**src/rtl/rgb_frame_capture.sv**
```systemverilog
// rgb_frame_capture: samples an RGB565 DE/VSYNC video stream and writes a
// decimated still frame per start request. Optional: CAPTURE_LINE_CHECK_EN.
module rgb_frame_capture #(
  parameter int H_AREA     = 1024,
  parameter int V_AREA     = 545,
  parameter int IMG_WIDTH  = 200,
  parameter int IMG_HEIGHT = 138,
  parameter int DEC_X      = 5,
  parameter int DEC_Y      = 3
) (
  input  logic        PixelClk,
  input  logic        nRST,
  input  logic        start,
  input  logic        LCD_DE,
  input  logic        LCD_HSYNC,
  input  logic        LCD_VSYNC,
  input  logic [4:0]  LCD_R,
  input  logic [5:0]  LCD_G,
  input  logic [4:0]  LCD_B,
  output logic [14:0] mem_ad,
  output logic [15:0] mem_din,
  output logic        mem_wre,
  output logic        busy,
  output logic        done,
  output logic        frame_err
);

  typedef enum logic [1:0] {
    IDLE,
    WAIT_VS,
    CAPTURE
  } state_t;

  localparam logic [7:0]  DX1   = 8'(DEC_X - 1);
  localparam logic [7:0]  DY1   = 8'(DEC_Y - 1);
  localparam logic [7:0]  W8    = 8'(IMG_WIDTH);
  localparam logic [7:0]  H8    = 8'(IMG_HEIGHT);
  localparam logic [14:0] W15   = 15'(IMG_WIDTH);
  localparam logic [14:0] TOTAL = 15'(IMG_WIDTH * IMG_HEIGHT);

  // Geometry sanity term; folded away, kept so all parameters are referenced.
  localparam bit unused_cfg_ok =
    (IMG_WIDTH * DEC_X <= H_AREA) && (IMG_HEIGHT * DEC_Y <= V_AREA);

  logic        s_de_q, s_hs_q, s_vs_q;
  logic [15:0] s_rgb_q;
  logic        de_prev_q, vs_prev_q;
  logic        unused_hs;

  state_t      state_q;
  logic [7:0]  xph_q, yph_q, col_q, row_q;
  logic [14:0] base_q, wcnt_q;
  logic [14:0] mem_ad_q;
  logic [15:0] mem_din_q;
  logic        mem_wre_q, busy_q, done_q, err_q;

  logic        de_fall, vs_fall, store_d, last_wr_d, chk_err;
  logic [14:0] mem_ad_d;

  assign unused_hs = s_hs_q;

  // First pipeline register: sample the video bus and keep previous levels.
  always_ff @(posedge PixelClk or negedge nRST) begin
    if (!nRST) begin
      s_de_q    <= 1'b0;
      s_hs_q    <= 1'b1;
      s_vs_q    <= 1'b1;
      s_rgb_q   <= 16'd0;
      de_prev_q <= 1'b0;
      vs_prev_q <= 1'b1;
    end else begin
      s_de_q    <= LCD_DE;
      s_hs_q    <= LCD_HSYNC;
      s_vs_q    <= LCD_VSYNC;
      s_rgb_q   <= {LCD_R, LCD_G, LCD_B};
      de_prev_q <= s_de_q;
      vs_prev_q <= s_vs_q;
    end
  end

  // Edge detects and the store decision for the sampled pixel.
  always_comb begin
    de_fall   = de_prev_q & ~s_de_q;
    vs_fall   = vs_prev_q & ~s_vs_q;
    store_d   = (state_q == CAPTURE) && s_de_q &&
                (xph_q == 8'd0) && (yph_q == 8'd0) &&
                (col_q < W8) && (row_q < H8);
    last_wr_d = store_d && (wcnt_q == TOTAL - 15'd1);
    mem_ad_d  = base_q + {7'd0, col_q};
  end

`ifdef CAPTURE_LINE_CHECK_EN
  localparam int LW = $clog2(H_AREA + 2);
  localparam int FW = $clog2(V_AREA + 2);
  localparam logic [LW-1:0] H_LEN = LW'(H_AREA);
  localparam logic [FW-1:0] V_LEN = FW'(V_AREA);

  logic [LW-1:0] len_q;
  logic [FW-1:0] lines_q;

  // Per-line DE length and per-frame line count while capturing.
  always_ff @(posedge PixelClk or negedge nRST) begin
    if (!nRST) begin
      len_q   <= '0;
      lines_q <= '0;
    end else if (state_q == WAIT_VS) begin
      len_q   <= '0;
      lines_q <= '0;
    end else if (state_q == CAPTURE) begin
      if (s_de_q) begin
        len_q <= len_q + 1'b1;
      end else if (de_fall) begin
        len_q   <= '0;
        lines_q <= lines_q + 1'b1;
      end
    end
  end

  // Length mismatch flags for the line or frame just closed.
  always_comb begin
    chk_err = 1'b0;
    if (state_q == CAPTURE) begin
      if (de_fall && (len_q != H_LEN)) chk_err = 1'b1;
      if (vs_fall && (lines_q != V_LEN)) chk_err = 1'b1;
    end
  end
`else
  assign chk_err = 1'b0;
`endif

  // Capture FSM with registered memory-port and status outputs.
  always_ff @(posedge PixelClk or negedge nRST) begin
    if (!nRST) begin
      state_q   <= IDLE;
      xph_q     <= 8'd0;
      yph_q     <= 8'd0;
      col_q     <= 8'd0;
      row_q     <= 8'd0;
      base_q    <= 15'd0;
      wcnt_q    <= 15'd0;
      mem_ad_q  <= 15'd0;
      mem_din_q <= 16'd0;
      mem_wre_q <= 1'b0;
      busy_q    <= 1'b0;
      done_q    <= 1'b0;
      err_q     <= 1'b0;
    end else begin
      mem_wre_q <= 1'b0;
      done_q    <= 1'b0;
      unique case (state_q)
        IDLE: begin
          if (start) begin
            state_q <= WAIT_VS;
            busy_q  <= 1'b1;
            err_q   <= 1'b0;
            wcnt_q  <= 15'd0;
            col_q   <= 8'd0;
            row_q   <= 8'd0;
            base_q  <= 15'd0;
          end
        end
        WAIT_VS: begin
          if (vs_fall) begin
            state_q <= CAPTURE;
            xph_q   <= 8'd0;
            yph_q   <= 8'd0;
            col_q   <= 8'd0;
            row_q   <= 8'd0;
            base_q  <= 15'd0;
          end
        end
        CAPTURE: begin
          if (chk_err) err_q <= 1'b1;
          if (wcnt_q == TOTAL) begin
            state_q <= IDLE;
            busy_q  <= 1'b0;
            done_q  <= 1'b1;
          end else if (vs_fall && !last_wr_d) begin
            state_q <= IDLE;
            busy_q  <= 1'b0;
            done_q  <= 1'b1;
            err_q   <= 1'b1;
          end else begin
            if (store_d) begin
              mem_ad_q  <= mem_ad_d;
              mem_din_q <= s_rgb_q;
              mem_wre_q <= 1'b1;
              col_q     <= col_q + 8'd1;
              wcnt_q    <= wcnt_q + 15'd1;
            end
            if (s_de_q) begin
              xph_q <= (xph_q == DX1) ? 8'd0 : xph_q + 8'd1;
            end else if (de_fall) begin
              xph_q <= 8'd0;
              col_q <= 8'd0;
              yph_q <= (yph_q == DY1) ? 8'd0 : yph_q + 8'd1;
              if (yph_q == 8'd0) begin
                row_q  <= row_q + 8'd1;
                base_q <= base_q + W15;
              end
            end
          end
        end
        default: state_q <= IDLE;
      endcase
    end
  end

  assign mem_ad    = mem_ad_q;
  assign mem_din   = mem_din_q;
  assign mem_wre   = mem_wre_q;
  assign busy      = busy_q;
  assign done      = done_q;
  assign frame_err = err_q;

endmodule
```
**config.mk**
```make
export PLATFORM = ihp-sg13g2
export DESIGN_NAME = rgb_frame_capture
export DESIGN_NICKNAME = d
export VERILOG_FILES = /design/src/rtl/rgb_frame_capture.sv
export SDC_FILE = /design/constraint.sdc
export NUM_CORES = 1
export LEC_CHECK = 0
export BUFFER_PORTS_ARGS = -buffer_cell sg13g2_buf_2
export CORE_MARGIN = 20
export CORE_UTILIZATION = 35
export CTS_BUF_LIST = sg13g2_buf_16
export DETAILED_ROUTE_END_ITERATION = 7
export HOLD_SLACK_MARGIN = 0.08
export MAX_ROUTING_LAYER = Metal4
export PLACE_DENSITY = 0.6
export SYNTH_ARGS = -nofsm -noshare
export SYNTH_HDL_FRONTEND = slang
export SYNTH_SLANG_ARGS = --single-unit
export TNS_END_PERCENT = 10
```
**constraint.sdc**
```tcl
create_clock -name PixelClk -period 2.25 [get_ports PixelClk]
set_clock_uncertainty 0.05 [all_clocks]
set_input_delay 0.1125 -clock PixelClk [delete_from_list [all_inputs] [get_ports PixelClk]]
set_output_delay 0.1125 -clock PixelClk [all_outputs]
set_load 0.01 [all_outputs]
```
# Word level (Yosys, flattened, before mapping)
# Cells that the tools add are included.
# totals
reg_bits	119
latchBits	0
mem_bits_rw	0
romBits	0
mem_count	0
# classes
shift	0
mux	58
reduce_logical	23
magnitude_cmp	2
n_bitwise	6
eq_ne	17
multipliers	0
addsub	7
div	0
# op_table
operator	count
2-to-1 mux 8 bit	22
2-to-1 mux 15 bit	10
case mux 8 bit (3 select lines)	2
case mux 15 bit (3 select lines)	1
adder 8 x 1 -> 8 bit, second input constant	4
case mux 8 bit (2 select lines)	2
== test 15 bit, second input constant	2
case mux 15 bit (2 select lines)	1
zero test 8 bit	2
< comparator 8 bit, second input constant	2
adder 15 x 1 -> 15 bit, second input constant	1
adder 15 x 8 -> 15 bit	1
adder 15 x 8 -> 15 bit, second input constant	1
AND reduction 5 bit	3
inequality test 2 bit, second input constant	7
2-to-1 mux 1 bit	13
== test 8 x 2 -> 1 bit, second input constant	1
== test 8 x 3 -> 1 bit, second input constant	1
2-to-1 mux 2 bit	4
AND reduction 4 bit	2
AND reduction 8 bit	1
logical AND 1 bit	7
case mux 2 bit (3 select lines)	1
AND reduction 3 bit	2
13 further kinds	20

# Logic depth before layout (Yosys ltp)
# Gate-level depths: netlist of run 1.
# depth
ltp_word	12
ltp_mapped	11

# Worst setup path after synthesis of run 1
# No wires, ideal clock.
# synth_path
path_kind	reg2reg
start	reg xph_q[4]
end	reg wcnt_q[6]
arrival_time_ns	1.498
path_stages_with_launch	9
required_ns	2.075
n_path_buf	1
setup_ns	0.125
path_slack_ns	0.577
cell_sequence	dfrbpq_1 -> or4_2 -> or4_1 -> nor4_2 -> nor2_2 -> or3_2 -> buf_8 -> or3_1 -> a21oi_2
# synth_via
elab_chain_cells	10
word_cells_on_any_way	11
classes_between	2 x eq/ne; 9 x reduce/logical
# synth_lines
item	line_no	rtl
start: declaration	51	logic [7:0] xph_q, yph_q, col_q, row_q;
start signal: assignment	192	xph_q <= (xph_q == DX1) ? 8'd0 : xph_q + 8'd1;
zero test 8 bit (*)	86	(xph_q == 8'd0) && (yph_q == 8'd0) &&
logical AND 1 bit (*)	85	store_d = (state_q == CAPTURE) && s_de_q &&
logical AND 1 bit (*) (2 in series)	86	
logical AND 1 bit (*)	87	(col_q < W8) && (row_q < H8);
logical AND 1 bit	88	last_wr_d = store_d && (wcnt_q == TOTAL - 15'd1);
zero test 1 bit	178	end else if (vs_fall && !last_wr_d) begin
logical AND 1 bit	178	
inequality test 2 bit (no line)	n/a	
AND reduction 5 bit (no line) (*)	n/a	
end signal: assignment	189	wcnt_q <= wcnt_q + 15'd1;
end: declaration	52	logic [14:0] base_q, wcnt_q;
# Mark *: on every way between the ends. The rest lies on a longest branch, timed or not.
# A chain may end at the register's enable or synchronous reset.

# Worst setup path in the final report of run 1
# layout_path
start	reg yph_q[3]
end	reg mem_ad_q[11] (netlist: mem_ad[11])
# layout_via
elab_chain_cells	9
# layout_lines
item	line_no	rtl
start: declaration	51	
start signal: assignment	196	yph_q <= (yph_q == DY1) ? 8'd0 : yph_q + 8'd1;
zero test 8 bit (*)	86	
logical AND 1 bit (*) (2 in series)	86	
logical AND 1 bit (*)	87	
logical AND 1 bit	88	
zero test 1 bit	178	
logical AND 1 bit	178	
NOT 1 bit (no line)	n/a	
AND reduction 4 bit (no line) (*)	n/a	
end signal: assignment	185	mem_ad_q <= mem_ad_d;
end: declaration	53	logic [14:0] mem_ad_q;
# Marked as above.

==> results.md, run 1 <==
* WHS at approximately 150 ps
* Kind of critical path: reg2reg
* Outcome: complete, but fails checks
* Cell taking the most area after synthesis: dfrbpq_1
* Synthesized flop and latch total at ~120
* H-tree depth at 5
* Post-synth top area share at a little over half
* Vias after detailed routing at roughly 4500
* All-Layer GR Usage at under 10%
* PD cells at a little over 600 nW/um^2
* # Post-CTS Setup Buffers at 0
* Hold Path Class: in2async
* Initial antenna violation count at 0
* Period utilization at a little over four fifths
* CTS buffer count at 49
* DR pass1 iterations at 4
* Hold Fails Final Rpt at 0
* Main flop type after synthesis: dfrbpq_1
* CP Max Fanout at 7
* Maximum vdd drop at around 7500 uV
* HPWL Detailed at 12740 um
* CTS max path bufs at 3
* # setup viols final at 0
* GRT Residual Overflow at 0
* Die Span X at around 210 um
* Sequential fraction of the synthesis area at 54.85%
* # Taps at 0
* Syn_nets at between 500 and 600
* Syn-to-layout area delta at 29.47%
* Failing checks: max-fanout violations
* Yosys cell types at 38
* Worst-Margin Slew at about 380 ps
* Diodes inserted at 0
* Initial Util at between 30% and 40%
* WL final at about 18000 um
* Most frequent cells in the layout: dfrbpq_1 (116), buf_2 (58), nor2_1 (56), o21ai_1 (54), buf_16 (49)
* Port buffer count at 55
* Critical Path RT at 2360 ps
* Clk slew on worst S/H paths at roughly 20 ps
* Drc violations at 0
* Internal Power at ~6.6 mW
* Crit end category: flop
* Clock sink total at between 100 and 150
* Leakage Power at about 1100 nW
* Sequential share of power at 39.3%
* Switching part of the total at between 10% and 20%
* Top cells by area, synth: dfrbpq_1 (55%), xnor2_1 (4.8%), o21ai_1 (4.7%)
* Relative slew slack at a little over four fifths
* RSZ-0062 raised after global routing: false
* Share of cells above drive strength 1 at between 10% and 20%
* Pin count of the biggest net entering global routing at 17
* Worst skew pair latency at approximately 290 ps
* Synthesis Warnings at 1
* Mapped Cells at 576
* Average size of a mapped cell at 17.99 um^2
* First-pass GRT wire length at roughly 30000 um
* Post-route minimum period at 1903 ps
* Startpoint Class: flop
* Commonest non-fill, non-tap cell in the layout: dfrbpq_1
* CTS tree: done
* Std cell rows at between 40 and 50
* Max-fanout violation count at 1
* # Max-Cap Violations at 0
* Die Y at between 200 and 250 um
* CTS root buf: buf_16
* Final Slew Violations at 0
* Detailed router's first-iteration violation count at about 230
* Routed wire length per instance at roughly 25 um
* Clock Power Share at between 50 and 60%
* Routability cong. at between 0.6 and 0.7
* Sw power at approximately 1.6 mW
* Number of global-route vias before repair at approximately 4600
* Arr. time, crit path at 2010 ps
* Inst Count DP at 641
* Gate power share at under 10%
* Layout net count at between 700 and 800
* Layout Cells excl Fill at just over 700
* Setup TNS at 0 ps
* Die area at 44970 um^2
* Vias/cell at slightly above 6
* Mapped cell area at between 10000 and 15000 um^2
* I/O pin cnt at 57
* Core area at about 29000 um^2
* Max Clk Rate at 525.4 MHz
* Post-route ant nets at 0
-- synthesized netlist by cell type, types with 11 or more instances --
library cell and number:
inv_1 25, nor2_1 56, or2_1 11, buf_1 25, mux2_1 19, o21ai_1 54
a21o_1 11, xor2_1 12, xnor2_1 34, nand2_1 44, nor3_1 14, dfrbpq_1 116
a21oi_1 31, and2_1 11, nand3_1 22
-- cell type report --
| type | count | area [um^2] |
|---|---|---|
| fill | 1565 | 15170 |
| sequential | 116 | 5683 |
| multi-input combinational | 395 | 4122 |
| clock buffer | 49 | 2223 |
| timing repair buffer | 124 | 1185 |
| inverter | 25 | 136.1 |
| clock inverter | 12 | 65.32 |
-- cell families (layout without fill, tap and decap cells) --
family | count (synthesis) | after routing | share of synthesized area, %
AND/OR/NAND/NOR | 228 | 228 | 20.42
flip-flops | 116 | 116 | 54.85
AO/OA/AOI/OAI | 102 | 102 | 9.597
buffers and inverters | 65 | 210 | 5.359
XOR/XNOR | 46 | 46 | 6.445
multiplexers | 19 | 19 | 3.328
-- critical path, stage by stage, from the launching register on --
cell	delay, ps
dfrbpq_1	210
or4_2	290
or4_1	250
nor4_2	170
a21o_1	210
nand3_1	130
buf_4	130
buf_2	120
buf_1	140
o21ai_1	100
-- sequential cells by signal, indices dropped and copies added (netlist names), 2 cells and up --
| signal | count |
|---|---|
| base_q | 12 |
| col_q | 8 |
| yph_q | 8 |
| wcnt_q | 15 |
| mem_din | 16 |
| state_q | 2 |
| mem_ad | 15 |
| s_rgb_q | 16 |
| xph_q | 8 |
| row_q | 8 |
-- what timing repair did --
action | in CTS | in global routing
gates resized for setup | 0 | 0
hold endpoints to repair | 19 | 0
setup endpoints to repair | 0 | 0
hold buffers | 19 | 0
-- metrics by stage --
step	power (mW)	utilization [%]	instance area, um^2	setup slack [ps]
final	8.227	46.93	13410	346.7
after global placement	4.016	37.84	10820	353.5
after CTS	8.256	46.93	13410	328.3
after detailed placement	4.042	37.84	10820	323.1
after floorplan	3.787	-	10360	576.9
after global routing	8.475	46.93	13410	200.2
-- power groups by stage --
| stage | registers (mW) | logic [mW] | clock network (mW) |
|---|---|---|---|
| 3_5_place_dp | 3.25 | 0.794 | 0 |
| 2_1_floorplan | 3.24 | 0.542 | 0 |
| 6_report | 3.24 | 0.815 | 4.18 |
| 5_1_grt | 3.26 | 0.903 | 4.31 |
| 4_1_cts | 3.23 | 0.822 | 4.20 |
| 3_3_place_gp | 3.24 | 0.778 | 0 |
-- layer usage --
layer	routed length [um]	share of wire, %	GRT usage (%)
Metal3	8110	45	8.551
Metal4	312	1.7	0.1086
Metal5	0	0	-
Metal2	9625	53	13.77
-- worst paths after layout --
check                           startpoint          end  slack (ps)  cells past startpoint
worst min register to register      s_vs_q    vs_prev_q         200                      0
min in group PixelClk               s_vs_q    vs_prev_q         200                      0
max in group asynchronous             nRST  s_rgb_q[15]        1470                      4
worst max-delay path              yph_q[3]   mem_ad[11]         350                      9
worst max register to register    yph_q[3]   mem_ad[11]         350                      9
worst min-delay path                  nRST    wcnt_q[8]         150                      2
(Power assumes the default switching activity.)
==> run 2: changes to the inputs <==
Settings changed: ABC_AREA from default to 1, PLACE_DENSITY 0.6 to 0.62.
Clock period 2.25 ns to 1.7 ns, I/O delays scaled along.
==> run 2 against run 1 <==
The run still ends with max-fanout violations unresolved. Worst setup slack worse by 230 ps. Critical endpoint is now wcnt_q[14]. Sequential share of layout area grew 0.42 points. Non-clock buffer count decreased by 4. Clock power up 32%. Critical path type unchanged. Flip-flop and latch count unchanged. Critical path depth is 1 higher. Register-to-register slack lost 230 ps.
==> results.md, run 2 <==
* Top-count cell post-synth: dfrbpq_1
* Die Span X at approximately 210 um
* Gate power share at about an eighth
* Critical Path RT at 1800 ps
* Die Y at approximately 210 um
* Core area at between 20000 and 30000 um^2
* # Max-Cap Violations at 0
* Mapped cell area at around 9900 um^2
* Worst skew pair latency at between 200 and 300 ps
* Slowest stage delay, CP at roughly 250 ps
* Diodes inserted at 0
* Mapped Cells at between 600 and 700
* Depth of the worst hold-timing path at 0
* Max Clk Rate at 632.2 MHz
* Post-route ant nets at 0
* Clock Power Share at between 40 and 50%
* Clock sink total at between 100 and 150
* Syn-to-layout area delta at 33.94%
* Synthesis Warnings at 1
* Combined area of the multi-input logic cells at 3654 um^2
* Reg2Reg Setup Slack at between 100 and 150 ps
* FILL cells at roughly 1500
* Die area at roughly 43000 um^2
* GRT Residual Overflow at 0
* First-pass GRT wire length at between 20000 and 30000 um
* Top cells by area, synth: dfrbpq_1 (57%), nand2_1 (6.4%), nor2_1 (6.1%)
* Worst slack at placement at ~83 ps
* Synth top cells by count: dfrbpq_1 (116), nand2_1 (87), nor2_1 (84)
* Synthesized flop and latch total at about 120
* All-Layer GR Usage at 7.940%
* Sw power at ~2.3 mW
* CP Depth at 10
* Crit end category: flop
* Std cell rows at 43
* Port buffer count at 55
* Final instance area at ~13000 um^2
* Hold Path Class: reg2reg
* Failing checks: max-fanout violations
* Switching part of the total at around a fifth
* Initial antenna violation count at 0
* Leakage Power at roughly 1000 nW
* Startpoint Class: flop
* Maximum vdd drop at a little over 8000 uV
* Hold Fails Final Rpt at 0
* Register Area at 5683 um^2
* Clk slew on worst S/H paths at around 20 ps
* # setup viols final at 0
* Post-route minimum period at 1582 ps
* Cell taking the most area after synthesis: dfrbpq_1
* Post-synth top area share at roughly 57%
* Sequential fraction of the synthesis area at 57.31%
* Crit path buf inv count at 1
* Inst Count DP at between 600 and 700
* Commonest non-fill, non-tap cell in the layout: dfrbpq_1
* Vias/cell at slightly below 6
* Average size of a mapped cell at around 16 um^2
* CP max stage cell: nand4_1
* Period utilization at between 90 and 100%
* Share of cells above drive strength 1 at about a fifth
* CP Max Fanout at 4
* Pin count of the biggest net entering global routing at 17
* Family with the most delay on the worst path: simple AND/OR/NAND/NOR gates
* Worst-Margin Slew at about 300 ps
* CTS max path bufs at 3
* Sequential share of power at about two fifths
* Layout net count at 786
* Outcome: complete, but fails checks
* Layout Cells excl Fill at between 700 and 800
* Most frequent cells in the layout: dfrbpq_1 (116), nand2_1 (86), inv_1 (82), nor2_1 (80), buf_2 (62)
* Number of global-route vias before repair at roughly 4700
* Internal Power at just over 9 mW
* PD cells at between 800 and 900 nW/um^2
* Detailed router's first-iteration violation count at ~140
* Kind of critical path: reg2reg
* Arr. time, crit path at roughly 1700 ps
* CTS root buf: buf_16
* Total power at between 10 and 15 mW
* R2R depth at 10
* Main flop type after synthesis: dfrbpq_1
* Drc violations at 0
* Vias after detailed routing at between 4000 and 5000
* Final Slew Violations at 0
* DP Area at about 11000 um^2
* Relative slew slack at between 80% and 90%
* # Taps at 0
* Max-fanout violation count at 1
* Cell chain of the critical path: nand2_1 > nor2_1 > inv_1 > nor2_1 > nand4_1 > nor3_2 > nand3_1 > xnor2_1 > nand3_1 > o21ai_1
* RSZ-0062 raised after global routing: true
* I/O pin cnt at 57
* Yosys cell types at 28
* CTS tree: done
* H-tree depth at 5
* WL final at about 18000 um
* Syn_nets at roughly 630
* HPWL Detailed at roughly 12000 um
* CTS buffer count at 49
* Final core occ at between 40% and 50%
* DR pass1 iterations at 4
* Final worst setup slack at about 120 ps
* Routed wire length per instance at around 23 um
* Initial Util at around 36%
* Routability cong. at between 0.5 and 0.6
## run 2: logic make-up after synthesis
logic type	after synthesis	share of synthesized area (%)
AOI/OAI and AO/OA	96	8.984
and+or+nand+nor	280	23.15
buffers and inverters	89	6.167
DFF	116	57.31
xor gates and xnor gates	10	1.464
muxes	16	2.928
## run 2: path summary, 6_finish.rpt
check | startpoint | end
max in group asynchronous | nRST | xph_q[4]
hold / removal | s_vs_q | vs_prev_q
min in group asynchronous | nRST | base_q[8]
setup / recovery | wcnt_q[0] | wcnt_q[14]
setup reg to reg | wcnt_q[0] | wcnt_q[14]
hold reg to reg | s_vs_q | vs_prev_q
## run 2: cell type report
class | instances | share of cell area [%]
Clock buffer | 49 | 16.73
Clock inverter | 12 | 0.4918
Inverter | 75 | 3.169
Multi-Input combinational cell | 402 | 27.51
Sequential cell | 116 | 42.79
Timing Repair Buffer | 120 | 9.303
## run 2: per-layer routing
layer   up-vias  part of all wire, %  global-route usage (%)  wire, um
Metal1     2390                    -                       -         -
Metal2     2019                   52                   13.84      9214
Metal3       68                   46                   9.467      8184
Metal4        0                  2.5                 0.08269       439
Metal5        -                    0                       -         0
## run 2: stage by stage
step	hold WS, ps	setup TNS (ps)
floorplan	67.23	0
global placement	126.7	0
detailed placement	126.2	0
CTS	154.9	0
global route	162.1	-131.5
finish	158.1	0
## run 2: timing repair
item | 4_1_cts | 5_1_grt
hold endpoints to repair | 22 | 0
resized for setup | 0 | 14
hold buffers | 20 | 0
setup buffers | 0 | 1
setup endpoints to repair | 0 | 62
## run 2: power groups by stage
stage / logic (mW) / clock network [mW] / registers (mW)
final: 1.43 / 5.52 / 4.46
after global placement: 1.33 / 0 / 4.46
after CTS: 1.40 / 5.56 / 4.47
after detailed placement: 1.35 / 0 / 4.48
after global routing: 1.59 / 5.73 / 4.50
after floorplan: 0.819 / 0 / 4.50
==> run 3: changes to the inputs <==
Settings changed: ABC_AREA 1 to default.
==> run 3 against run 2 <==
The flow still finishes with violations (max-fanout violations). Critical path depth down 1. Maximum frequency is 6.9% lower. Flip-flop and latch count stayed put. Global-route usage increased by 0.18 points. Non-clock buffer count grew 56. Largest cell class unchanged. Largest power group unchanged.
==> results.md, run 3 (same netlist as run 1, synthesis figures left out) <==
* CTS root buf: buf_16
* GRT Residual Overflow at 0
* Core area at 28580 um^2
* Switching part of the total at roughly 20%
* CP Max Fanout at 8
* Min-Delay Endpoint: vs_prev_q
* Critical Path RT at 1820 ps
* Max-fanout violation count at 1
* Detailed router's first-iteration violation count at between 150 and 200
* Final Slew Violations at 0
* DP Area at 11230 um^2
* Period utilization at around 100%
* Vias/cell at between 6 and 7
* Most frequent cells in the layout: dfrbpq_1 (115), buf_1 (77), buf_2 (66), nor2_1 (56), o21ai_1 (54)
* Final instance area at 14120 um^2
* Reg2Reg Setup Slack at roughly 0.93 ps
* Internal Power at between 8 and 9 mW
* Crit path buf inv count at 2
* Worst r2r src: yph_q[2]
* Gate power share at 11.5%
* Hold Fails Final Rpt at 0
* Final core occ at approximately 50%
* Max Clk Rate at 588.6 MHz
* Vias after detailed routing at about 4700
* HPWL Detailed at between 10000 and 15000 um
* Sw power at about 2.1 mW
* Failing checks: max-fanout violations
* Depth of the worst hold-timing path at 0
* Worst skew pair latency at between 200 and 300 ps
* CP max stage cell: or4_2
* Crit end category: flop
* Diodes inserted at 0
* Post-route ant nets at 0
* CTS max path bufs at 3
* Slowest stage delay, CP at between 200 and 300 ps
* Hold_sp: s_vs_q
* Clock Power Share at between 40% and 50%
* Pin count of the biggest net entering global routing at 17
* # Taps at 0
* Post-route minimum period at 1699 ps
* Cell chain of the critical path: or4_2 > or4_1 > nor4_2 > a21o_1 > nand3_1 > buf_8 > buf_2 > xor2_1 > nor2_1
* RSZ-0062 raised after global routing: true
* Layout net count at 785
* Leakage Power at around 1000 nW
* Share of cells above drive strength 1 at 20.05%
* H-tree depth at 5
* Commonest non-fill, non-tap cell in the layout: dfrbpq_1
* Syn-to-layout area delta at 36.32%
* Family with the most delay on the worst path: simple AND/OR/NAND/NOR gates
* # Max-Cap Violations at 0
* CTS tree: done
* PD cells at between 700 and 800 nW/um^2
* Maximum vdd drop at 7549 uV
* Die Y at 212.1 um
* All-Layer GR Usage at 8.122%
* First-pass GRT wire length at 31090 um
* Drc violations at 0
* Number of global-route vias before repair at roughly 5000
* Routability cong. at between 0.6 and 0.7
* Hold Path Class: reg2reg
* Clock sink total at around 120
* Port buffer count at 55
* DR pass1 iterations at 4
* Kind of critical path: reg2reg
* Sequential share of power at 38.7%
* WL final at around 19000 um
* Worst-Margin Slew at 261.0 ps
* Routed wire length per instance at roughly 25 um
* CTS buffer count at slightly below 50
* Initial antenna violation count at 0
* Clk slew on worst S/H paths at roughly 20 ps
* Arr. time, crit path at between 1500 and 2000 ps
* Initial Util at a little over a third
* Outcome: complete, but fails checks
* I/O pin cnt at 57
* Relative slew slack at ~90%
* Worst r2r dst: col_q[0]
* Std cell rows at 44
* Die Span X at about 210 um
* # setup viols final at 0
* Startpoint Class: flop
* R2R depth at 9
* Die area at between 40000 and 50000 um^2
-- run 3: cell count changes in the layout (fill, tap and decap cells not counted), sizes merged, moves of 9 or more --
cell   delta
a21oi    -10
inv      -50
nor3     -18
xor2     +12
or3       +9
xnor2    +24
buf      +56
nor2     -30
nor4     +13
or2      +12
nand2    -51
-- run 3: how the worst max path moves through the flow --
| stage | endpoint | cells past startpoint | start | slack (ps) |
|---|---|---|---|---|
| 2_1_floorplan | wcnt_q[6] | 8 | xph_q[4] | 30 |
| 3_3_place_gp | mem_din[6] | 8 | xph_q[4] | -30 |
| 3_5_place_dp | xph_q[1] | 8 | xph_q[4] | -60 |
| 4_1_cts | mem_ad[5] | 9 | yph_q[5] | -20 |
| 5_1_grt | xph_q[1] | 9 | xph_q[4] | -100 |
| 6_report | col_q[0] | 9 | yph_q[2] | 0.9 |
-- run 3: per-layer routing --
layer	part of all wire [%]	track usage [%]	routed length, um	vias up
Metal1	-	-	-	2444
Metal2	54	14.92	10390	2122
Metal3	43	9.124	8353	94
Metal4	2.7	0.02961	512	0
Metal5	0	-	0	-
-- run 3: layout make-up --
class / instances / area, um^2
clock buffer: 49 / 2223
clock inverter: 12 / 65.32
fill: 1542 / 14460
inverter: 25 / 137.9
multi-input combinational: 395 / 4171
sequential: 116 / 5685
timing repair buffer: 176 / 1842
-- run 3: stage by stage --
stage	power (mW)	setup TNS [ps]	hold slack, ps	setup WS, ps	std cells
after global placement	5.394	-183.5	127.2	-25.53	686
after global routing	11.40	-3272	181.9	-103.3	773
after floorplan	5.012	0	67.23	26.91	576
after CTS	11.04	-149.7	189.8	-17.98	770
after detailed placement	5.430	-747.6	126.9	-61.48	686
final	11.04	0	207.2	0.9325	773
-- run 3: repair_timing --
item | CTS | global route
pin swaps | 7 | 16
setup buffers | 3 | 3
hold endpoints to repair | 23 | 0
setup endpoints to repair | 39 | 67
hold buffers | 20 | 0
resized for setup | 12 | 21
-- run 3: worst register-to-register path, delay by kind of cell (launching register included) --
family          cells  stage delay (ps)
flops               1              170
buf+inv             2              230
xor+xnor            1              100
simple gates        5              850
compound gates      1              170
-- run 3: power groups by stage --
stage | sequential, mW | clock [mW] | combinational, mW
global placement | 4.26 | 0 | 1.13
finish | 4.27 | 5.51 | 1.27
detailed placement | 4.28 | 0 | 1.15
floorplan | 4.29 | 0 | 0.717
global route | 4.30 | 5.69 | 1.40
CTS | 4.27 | 5.55 | 1.22
